--- src/rtl/demod_pkg.sv ---
// ----------------------------------------------------------------------------
// demod_pkg : shared defaults, FSM state type and Gray slicer table
// Rev 1.0
// ----------------------------------------------------------------------------
`default_nettype none

package demod_pkg;

  localparam int c_sample_w_def = 8;
  localparam int c_acc_w_def    = 19;

  typedef enum logic [0:0] {
    IDLE = 1'b0,
    RUN  = 1'b1
  } state_t;

  // Indexed by amplitude level, most negative level first.
  localparam logic [1:0] c_gray_lut [4] = '{2'b00, 2'b01, 2'b11, 2'b10};

endpackage

`default_nettype wire

--- src/rtl/demod_slicer.sv ---
// ----------------------------------------------------------------------------
// demod_slicer : maps one signed integrated axis value to a 2-bit Gray code
// Rev 1.0
// ----------------------------------------------------------------------------
`default_nettype none

module demod_slicer
  import demod_pkg::*;
#(
  parameter int ACC_W  = c_acc_w_def,
  parameter int THRESH = 32768
) (
  input  logic [ACC_W-1:0] x_i,
  output logic [1:0]       code_o
);

  localparam logic signed [ACC_W-1:0] c_pos = ACC_W'(THRESH);
  localparam logic signed [ACC_W-1:0] c_neg = ACC_W'(-THRESH);

  logic signed [ACC_W-1:0] w_x;
  logic [1:0]              w_level;

  assign w_x = x_i;

  always_comb begin
    w_level = 2'd3;
    if (w_x < c_neg) begin
      w_level = 2'd0;
    end else if (w_x[ACC_W-1]) begin
      w_level = 2'd1;
    end else if (w_x < c_pos) begin
      w_level = 2'd2;
    end
  end

  assign code_o = c_gray_lut[w_level];

endmodule

`default_nettype wire

--- src/rtl/demod_integrate_dump.sv ---
// ----------------------------------------------------------------------------
// demod_integrate_dump : I/Q mix, integrate-and-dump per symbol, 16QAM slice
// Rev 1.0
// ----------------------------------------------------------------------------
`default_nettype none

module demod_integrate_dump
  import demod_pkg::*;
#(
  parameter int SAMPLE_W = c_sample_w_def,
  parameter int SYM_LEN  = 8,
  parameter int ACC_W    = c_acc_w_def,
  parameter int THRESH   = 32768
) (
  input  logic                clk,
  input  logic                rst,
  input  logic                in_valid,
  input  logic [SAMPLE_W-1:0] sample,
  input  logic [SAMPLE_W-1:0] cos,
  input  logic [SAMPLE_W-1:0] sin,
  input  logic                sym_start,
  output logic                out_valid,
  output logic [ACC_W-1:0]    i_sum,
  output logic [ACC_W-1:0]    q_sum,
  output logic [3:0]          symbol
);

  localparam int                 c_cnt_w    = $clog2(SYM_LEN);
  localparam int                 c_prod_w   = 2 * SAMPLE_W;
  localparam logic [c_cnt_w-1:0] c_last_idx = c_cnt_w'(SYM_LEN - 1);

  state_t             state_q, state_d;
  logic [c_cnt_w-1:0] cnt_q, cnt_d;
  logic [c_cnt_w-1:0] w_idx;
  logic               w_accept;

  // Capture stage: the edge that accepts a sample also fixes its index.
  logic                       s0_valid_q, s0_first_q, s0_last_q;
  logic signed [SAMPLE_W-1:0] s0_sample_q, s0_cos_q, s0_sin_q;

  logic                       s1_valid_q, s1_first_q, s1_last_q;
  logic signed [c_prod_w-1:0] p_i_q, p_q_q;

  logic [ACC_W-1:0] acc_i_q, acc_q_q;
  logic [ACC_W-1:0] i_sum_q, q_sum_q;
  logic             s2_dump_q;

  logic       out_valid_q;
  logic [3:0] symbol_q;

  logic [ACC_W-1:0] w_pi_ext, w_pq_ext, w_sum_i, w_sum_q;
  logic [1:0]       w_code_i, w_code_q;

  always_ff @(posedge clk) begin
    if (rst) begin
      state_q <= IDLE;
      cnt_q   <= '0;
    end else begin
      state_q <= state_d;
      cnt_q   <= cnt_d;
    end
  end

  always_comb begin
    state_d  = state_q;
    cnt_d    = cnt_q;
    w_accept = 1'b0;
    w_idx    = cnt_q;
    case (state_q)
      IDLE: begin
        if (in_valid && sym_start) begin
          state_d  = RUN;
          w_accept = 1'b1;
          w_idx    = '0;
          cnt_d    = c_cnt_w'(1);
        end
      end
      RUN: begin
        if (in_valid) begin
          w_accept = 1'b1;
          // A start at a nonzero index restarts the symbol; the partial sum is
          // overwritten by the fresh index-0 load and never reaches a dump.
          if (sym_start) begin
            w_idx = '0;
          end
          cnt_d = w_idx + c_cnt_w'(1);
        end
      end
      default: state_d = IDLE;
    endcase
  end

  assign w_pi_ext = {{(ACC_W - c_prod_w){p_i_q[c_prod_w-1]}}, p_i_q};
  assign w_pq_ext = {{(ACC_W - c_prod_w){p_q_q[c_prod_w-1]}}, p_q_q};
  assign w_sum_i  = acc_i_q + w_pi_ext;
  assign w_sum_q  = acc_q_q + w_pq_ext;

  always_ff @(posedge clk) begin
    if (rst) begin
      s0_valid_q  <= 1'b0;
      s0_first_q  <= 1'b0;
      s0_last_q   <= 1'b0;
      s0_sample_q <= '0;
      s0_cos_q    <= '0;
      s0_sin_q    <= '0;
      s1_valid_q  <= 1'b0;
      s1_first_q  <= 1'b0;
      s1_last_q   <= 1'b0;
      p_i_q       <= '0;
      p_q_q       <= '0;
      acc_i_q     <= '0;
      acc_q_q     <= '0;
      i_sum_q     <= '0;
      q_sum_q     <= '0;
      s2_dump_q   <= 1'b0;
      out_valid_q <= 1'b0;
      symbol_q    <= '0;
    end else begin
      s0_valid_q <= w_accept;
      if (w_accept) begin
        s0_first_q  <= (w_idx == '0);
        s0_last_q   <= (w_idx == c_last_idx);
        s0_sample_q <= sample;
        s0_cos_q    <= cos;
        s0_sin_q    <= sin;
      end

      s1_valid_q <= s0_valid_q;
      if (s0_valid_q) begin
        s1_first_q <= s0_first_q;
        s1_last_q  <= s0_last_q;
        p_i_q      <= s0_sample_q * s0_cos_q;
        p_q_q      <= s0_sample_q * s0_sin_q;
      end

      s2_dump_q <= s1_valid_q && s1_last_q;
      if (s1_valid_q) begin
        if (s1_last_q) begin
          i_sum_q <= w_sum_i;
          q_sum_q <= w_sum_q;
          acc_i_q <= '0;
          acc_q_q <= '0;
        end else if (s1_first_q) begin
          acc_i_q <= w_pi_ext;
          acc_q_q <= w_pq_ext;
        end else begin
          acc_i_q <= w_sum_i;
          acc_q_q <= w_sum_q;
        end
      end

      out_valid_q <= s2_dump_q;
      if (s2_dump_q) begin
        symbol_q <= {w_code_i, w_code_q};
      end
    end
  end

  demod_slicer #(
    .ACC_W  (ACC_W),
    .THRESH (THRESH)
  ) u_slice_i (
    .x_i    (i_sum_q),
    .code_o (w_code_i)
  );

  demod_slicer #(
    .ACC_W  (ACC_W),
    .THRESH (THRESH)
  ) u_slice_q (
    .x_i    (q_sum_q),
    .code_o (w_code_q)
  );

  assign out_valid = out_valid_q;
  assign i_sum     = i_sum_q;
  assign q_sum     = q_sum_q;
  assign symbol    = symbol_q;

endmodule

`default_nettype wire

--- config.mk ---
export PLATFORM = ihp-sg13g2
export DESIGN_NAME = demod_integrate_dump
export DESIGN_NICKNAME = d
export VERILOG_FILES = /design/src/rtl/demod_pkg.sv /design/src/rtl/demod_slicer.sv /design/src/rtl/demod_integrate_dump.sv
export SDC_FILE = /design/constraint.sdc
export NUM_CORES = 1
export LEC_CHECK = 0
export BUFFER_PORTS_ARGS = -buffer_cell sg13g2_buf_2
export CORE_ASPECT_RATIO = 0.75
export CORE_UTILIZATION = 60
export DETAILED_ROUTE_END_ITERATION = 10
export GPL_TIMING_DRIVEN = 0
export PLACE_DENSITY = 0.83
export SLEW_MARGIN = 15
export SYNTH_ARGS = -nofsm -noshare
export SYNTH_HDL_FRONTEND = slang
export SYNTH_SLANG_ARGS = --single-unit
--- constraint.sdc ---
create_clock -name clk -period 3.1 [get_ports clk]
set_input_delay 0.31 -clock clk [delete_from_list [all_inputs] [get_ports clk]]
set_output_delay 0.31 -clock clk [all_outputs]
set_load 0.005 [all_outputs]
==> metrics.yaml, run 1 <==
overflow: 0
avgSynthCellArea_um2: 12.1
synth_seq_cells: 148
outcome: "finished, violations left"
drc: 0
end_kind: "register"
drtAntennaViolNets: 0
cts_made_buffers: 49
max_cap_viol_count: 0
reg2reg_slack_ps: -80
taps: 0
criticalPathCategory: "reg -> reg"
clock_sinks: 148
core_um2: 46900
rows: 49
dieArea_um2: 65000
clkLatencyLatePin_ps: 380
start_kind: "register"
synth_commonest_cells: "nand2_1, nor2_1, xnor2_1, o21ai_1, buf_1"
grt_pass1_vias: 17304
cp_data_arrival_time_ps: 3440
drt-total-wl_um: 88900
drv_fanout: 1
clk_pin_slew_ps: 30
port_buffers: 67
place.gp.congestion: 0.524
hold_violations: 0
htreeDepth: 5
slew_headroom: 0.869
wl_per_cell_um: 29.6
cts_tree: "built"
cts.hold.buffers_added: 0
synthCells: 2388
drt-pass1-iter-count: 5
clockRootBuffer: "buf_8"
p_per_area_nw_per_um2: 165
cp_max_fo: 8
syn2layout_area_growth_pct: 25.8
dr_total_vias: 20171
diodes: 0
yosysTopAreaCell: "dfrbpq_1"
antenna_found_initial: 0
drive_gt1_frac: 0.127
yosysWarnings: 1
viasPerCell: 6.72
dp_hpwl_um: 61300
drtIter0Drc: 2345
grt_use_total: 0.155
post-route-period-util: 1.03
die-width_um: 289
final_max_slew_viol_count: 0
seq_area_frac_synth: 0.250
ios: 71
tightest_slew_ps: 330
synth_top_area_frac: 0.250
whs_ps: 108
failed_checks: "fanout limit, setup timing"
initial_utilization: 0.618
cts_max_path_buffers: 3
regToRegStartpoint: "s0_sin_q[4]"
die_y_um: 225
max-vdd-ir-drop_v: 0.00417
worst_slack_ps: -79.5
grt_setup_unrepaired: "true"
finalSetupTns_ps: -221
critPathRequiredTime_ps: 3360
min-delay-start: "sin[6]"
synthTopCellsByArea: "dfrbpq_1, xnor2_1, nand2_1, o21ai_1, nor2_1"
synth_area_um2: 29000
period_needed_ps: 3180
clock.fmax_mhz: 315
holdPathEnd: "s0_sin_q[6]"
fin_skew_ps: 7.95
p_leak_nw: 926
ys_types: 37
r2r_end: "p_q_q[14]"
nNetsFinal: 3018
grt_max_degree: 17
hold-path-cell-count: 3
rr_worst_depth: 22
setup_viol: 5
grt_pass1_wl_um: 120000
min-delay-path-class: "in -> reg"
synthFlopType: "dfrbpq_1"
synth_most_common_cell: "nand2_1"
[layout make-up]
cell class | instances | area (µm²)
multi-input combinational | 1876 | 19000
fill | 2013 | 10400
sequential | 148 | 7260
timing repair buffer | 415 | 4230
buffer | 290 | 3000
clock buffer | 49 | 1500
tie | 148 | 1070
inverter | 62 | 343
clock inverter | 12 | 65.3
[where the power goes]
group	internal, mW	switching (mW)
Combinational	0.431	0.614
Sequential	2.66	0.0145
Clock	1.54	0.751
[sequential cells by signal, summed over array words and instances (netlist names)]
name and cells:
s0_valid_q 1, symbol 4, s1_first_q 1, out_valid 1
q_sum 19, s2_dump_q 1, state_q 1, s1_last_q 1
s0_sin_q 8, s0_cos_q 8, cnt_q 3, acc_q_q 19
s0_sample_q 8, acc_i_q 19, s0_first_q 1, p_i_q 16
i_sum 19, p_q_q 16, s0_last_q 1, s1_valid_q 1
[through the flow]
step / instance area, µm² / util / setup slack, ps / total power, mW / instances
2_1_floorplan: 30000 / - / 555 / 3.29 / 2535
3_3_place_gp: 30600 / 0.654 / 30.7 / 3.44 / 2602
3_5_place_dp: 31600 / 0.675 / -665 / 3.52 / 2741
4_1_cts: 34200 / 0.729 / 0.464 / 5.82 / 2883
5_1_grt: 36400 / 0.777 / -202 / 6.16 / 3000
6_report: 36400 / 0.777 / -79.5 / 6.02 / 3000
[cell families (layout without fill, tap and decap cells)]
logic type | Yosys count | after routing | share of synthesized area
and+or+nand+nor | 983 | 983 | 0.283
AOI/OAI and AO/OA | 567 | 567 | 0.194
buffers and inverters | 363 | 828 | 0.104
xor gates and xnor gates | 288 | 288 | 0.144
DFF | 148 | 148 | 0.250
muxes | 38 | 38 | 0.0238
other | 1 | 148 | 0.000251
[repair_timing]
| action | in CTS | in global routing |
|---|---|---|
| setup buffers | 82 | 132 |
| setup endpoints to repair | 17 | 22 |
| pin swaps | 48 | 133 |
| resized for setup | 88 | 177 |
[worst max-delay path by stage]
stage | from | endpoint | cells after the start
after floorplan | s0_sample_q[3] | p_i_q[15] | 19
after global placement | s0_sample_q[5] | p_i_q[15] | 18
after detailed placement | s0_sample_q[5] | p_q_q[14] | 21
after CTS | s0_sample_q[6] | p_i_q[15] | 22
after global routing | s0_sin_q[4] | p_q_q[14] | 22
final | s0_sin_q[4] | p_q_q[14] | 22
[cells in the final DEF, fill, tap and decap left out, drive strengths merged, types with 38 or more instances in the layout]
cell / n
a21o: 45
dfrbpq: 148
nor3: 69
and2: 68
xnor2: 220
nand3: 55
inv: 74
a22oi: 93
xor2: 68
tiehi: 148
nand2: 330
mux2: 38
o21ai: 212
buf: 754
nor2: 252
a21oi: 191
nand2b: 57
[layer usage]
layer	wire length [µm]	GRT usage	vias up	share of wire
Metal5	1960	0.00387	-	0.022
Metal4	12600	0.0156	195	0.14
Metal3	36900	0.253	1971	0.41
Metal2	37500	0.357	8885	0.42
Metal1	-	-	9120	-
[critical path: stages (launching register included)]
cell and delay [ps]:
dfrbpq_1 190, buf_2 100, buf_4 120, buf_2 110, buf_8 100, a22oi_1 80, o21ai_1 270, nand3_1 190
o21ai_1 90, a22oi_1 180, xor2_1 150, xnor2_1 150, a21o_1 160, a221oi_1 170, o21ai_1 100, buf_2 100
a221oi_1 120, or2_1 140, a221oi_1 40, buf_2 120, buf_2 80, o21ai_1 90, and4_1 180
Power figures use the tool's default switching activity.
==> inputs of run 2 (changes only) <==
--- a/config.mk
+++ b/config.mk
@@ -11,7 +11,9 @@
 export DETAILED_ROUTE_END_ITERATION = 10
 export GPL_TIMING_DRIVEN = 0
 export PLACE_DENSITY = 0.83
+export RECOVER_POWER = 100
 export SLEW_MARGIN = 15
 export SYNTH_ARGS = -nofsm -noshare
 export SYNTH_HDL_FRONTEND = slang
+export SYNTH_HIERARCHICAL = 1
 export SYNTH_SLANG_ARGS = --single-unit
==> run 2 against run 1 <==
Against the previous run: total power decreased by 0.73%; synthesized area about the same; sequential share of layout area increased by 0.33 points; critical endpoint is now p_q_q[15]; combinational power decreased by 5%; via count decreased by 4.2%; die area about the same; highest routed layer unchanged; final cell count increased by 0.40%; sequential cell count unchanged; hold slack improved by 1.8 ps; global-route usage decreased by 0.27 points; critical path type unchanged; clock power about the same; the flow still finishes with violations (fanout limit, setup timing); cell area decreased by 1.7%.
==> metrics.yaml, run 2 <==
mostFrequentLayoutCell: "buf_1"  # unchanged
slew_headroom: 0.796  # was 0.869
tightest_slew_ps: 510  # was 330 ps
synthTopCellsByArea: "dfrbpq_1, xnor2_1, nand2_1, nor2_1, o21ai_1"  # was dfrbpq_1, xnor2_1, nand2_1, o21ai_1, nor2_1
regToRegStartpoint: "s0_sin_q[3]"  # was s0_sin_q[4]
start_kind: "register"  # unchanged
cp_max_fo: 8  # unchanged
drt-total-wl_um: 79200  # was 88900 µm
drt-pass1-iter-count: 5  # unchanged
synth_area_um2: 29000  # about the same
setup_viol: 15  # was 5
taps: 0  # unchanged
rows: 49  # unchanged
grt_pass1_vias: 17507  # was 17304
nNetsFinal: 3030  # was 3018
finalSetupTns_ps: -4430  # was -221 ps
synthCells: 2378  # was 2388
dieArea_um2: 65000  # about the same
avgSynthCellArea_um2: 12.2  # was 12.1 µm²
min-delay-start: "cos[0]"  # was sin[6]
p_per_area_nw_per_um2: 167  # was 165 nW/µm²
antenna_found_initial: 0  # unchanged
post-route-period-util: 1.16  # was 1.03
min-delay-path-class: "in -> reg"  # unchanged
grt_pass1_wl_um: 119000  # was 120000 µm
period_needed_ps: 3600  # was 3180 ps
die-width_um: 289  # about the same
startpoint: "s0_sin_q[3]"  # was s0_sin_q[4]
synth_seq_cells: 148  # unchanged
fin_skew_ps: 12.1  # was 7.95 ps
dr_total_vias: 19316  # was 20171
synth_commonest_cells: "nand2_1, nor2_1, xnor2_1, o21ai_1, buf_1"  # unchanged
placed_area_um2: 31600  # about the same
grt_use_total: 0.152  # was 0.155
grt_max_degree: 17  # unchanged
worst_path_max_delay_cell: "dfrbpq_2"  # was o21ai_1
max_cap_viol_count: 0  # unchanged
htreeDepth: 5  # unchanged
core_um2: 46900  # unchanged
drv_fanout: 1  # unchanged
clock_sinks: 148  # unchanged
dpl_worst_slack_ps: -953  # was -665 ps
syn2layout_area_growth_pct: 23.7  # was 25.8%
die_y_um: 225  # about the same
yosysWarnings: 5  # was 1
max-vdd-ir-drop_v: 0.00592  # was 0.00417 V
total_power_mw: 5.97  # was 6.02 mW
grt_setup_unrepaired: "true"  # unchanged
wl_per_cell_um: 26.3  # was 29.6 µm
clkLatencyLatePin_ps: 380  # about the same
worst_slack_ps: -501  # was -79.5 ps
cp_data_arrival_time_ps: 3860  # was 3440 ps
seq_area_frac_synth: 0.250  # about the same
place.gp.congestion: 0.495  # was 0.524
final_max_slew_viol_count: 0  # unchanged
overflow: 0  # unchanged
postLayoutCellArea_um2: 35800  # was 36400 µm²
end_kind: "register"  # unchanged
criticalPathCategory: "reg -> reg"  # unchanged
diodes: 0  # unchanged
synth_most_common_cell: "nand2_1"  # unchanged
drc: 0  # unchanged
port_buffers: 68  # was 67
viasPerCell: 6.41  # was 6.72
initial_utilization: 0.618  # about the same
clk_pin_slew_ps: 30  # about the same
synth_top_area_frac: 0.250  # about the same
cts_max_path_buffers: 3  # unchanged
critPathRequiredTime_ps: 3360  # about the same
clockRootBuffer: "buf_8"  # unchanged
failed_checks: "fanout limit, setup timing"  # unchanged
outcome: "finished, violations left"  # unchanged
p_leak_nw: 937  # was 926 nW
drtAntennaViolNets: 0  # unchanged
drtIter0Drc: 1884  # was 2345
ios: 71  # unchanged
yosysTopAreaCell: "dfrbpq_1"  # unchanged
cts_tree: "built"  # unchanged
final_cell_mix: "buf_1, nor2_1, nand2_1"  # was buf_1, nand2_1, nor2_1
drive_gt1_frac: 0.104  # was 0.127
synthFlopType: "dfrbpq_1"  # unchanged
ys_types: 36  # was 37
hold_violations: 0  # unchanged
cpPeakStageDelay_ps: 220  # was 270 ps
reg2reg_slack_ps: -500  # was -80 ps
clock.fmax_mhz: 278  # was 315 MHz
dp_hpwl_um: 56200  # was 61300 µm
cts_made_buffers: 49  # unchanged
## run 2: kinds of logic (layout without fill, tap and decap cells)
logic type | Yosys count | count (layout) | share of synthesized area
AO/OA/AOI/OAI | 570 | 570 | 0.196
AND/OR/NAND/NOR | 959 | 959 | 0.272
XOR/XNOR | 291 | 291 | 0.146
multiplexers | 52 | 52 | 0.0326
other | 1 | 148 | 0.000251
flip-flops | 148 | 148 | 0.250
buffers and inverters | 357 | 844 | 0.103
## run 2: layout make-up
class / count / area, µm²
clock buffers: 49 / 1500
repair buffers: 438 / 3930
clock inverters: 12 / 65.3
fillers: 2065 / 11000
multi-input cells: 1872 / 19000
plain buffers: 272 / 2590
inverters: 73 / 399
flip-flops and latches: 148 / 7260
tie cells: 148 / 1070
## run 2: metal layers
metal	global-route usage	part of all wire	up-vias	wire [µm]
Metal1	-	-	9091	-
Metal2	0.370	0.45	8518	35900
Metal3	0.229	0.41	1612	32400
Metal4	0.0223	0.12	95	9880
Metal5	0.00366	0.013	-	1040
## run 2: worst paths after layout
path | endpoint | depth (start not counted)
worst max-delay path | p_q_q[15] | 26
worst min-delay path | s0_cos_q[0] | 3
worst max register to register | p_q_q[15] | 26
worst min register to register | i_sum[2] | 2
## run 2: what timing repair did
action	CTS	global route
setup buffers	198	58
gates resized for setup	144	53
pin swaps	99	86
gates cloned	0	0
hold buffers	0	0
endpoints found under the setup margin	27	31
## run 2: worst max-delay path, delay by kind of cell, from the launching register on
family                    cells  cell delay, ps
AOI/OAI and AO/OA            11            1510
buffers and inverters         8             830
and+or+nand+nor               5             660
xor gates and xnor gates      2             280
DFF                           1             220
## run 2: where the power goes
group	internal [mW]	switching, mW
sequential	2.67	0.0143
clock	1.54	0.744
combinational	0.409	0.594
## run 2: through the flow
step | utilization | hold slack (ps) | std cells
2_1_floorplan | - | 280 | 2525
3_3_place_gp | 0.654 | 292 | 2593
3_5_place_dp | 0.674 | 296 | 2722
4_1_cts | 0.755 | 73.5 | 2974
5_1_grt | 0.765 | 85.9 | 3012
6_report | 0.765 | 110 | 3012
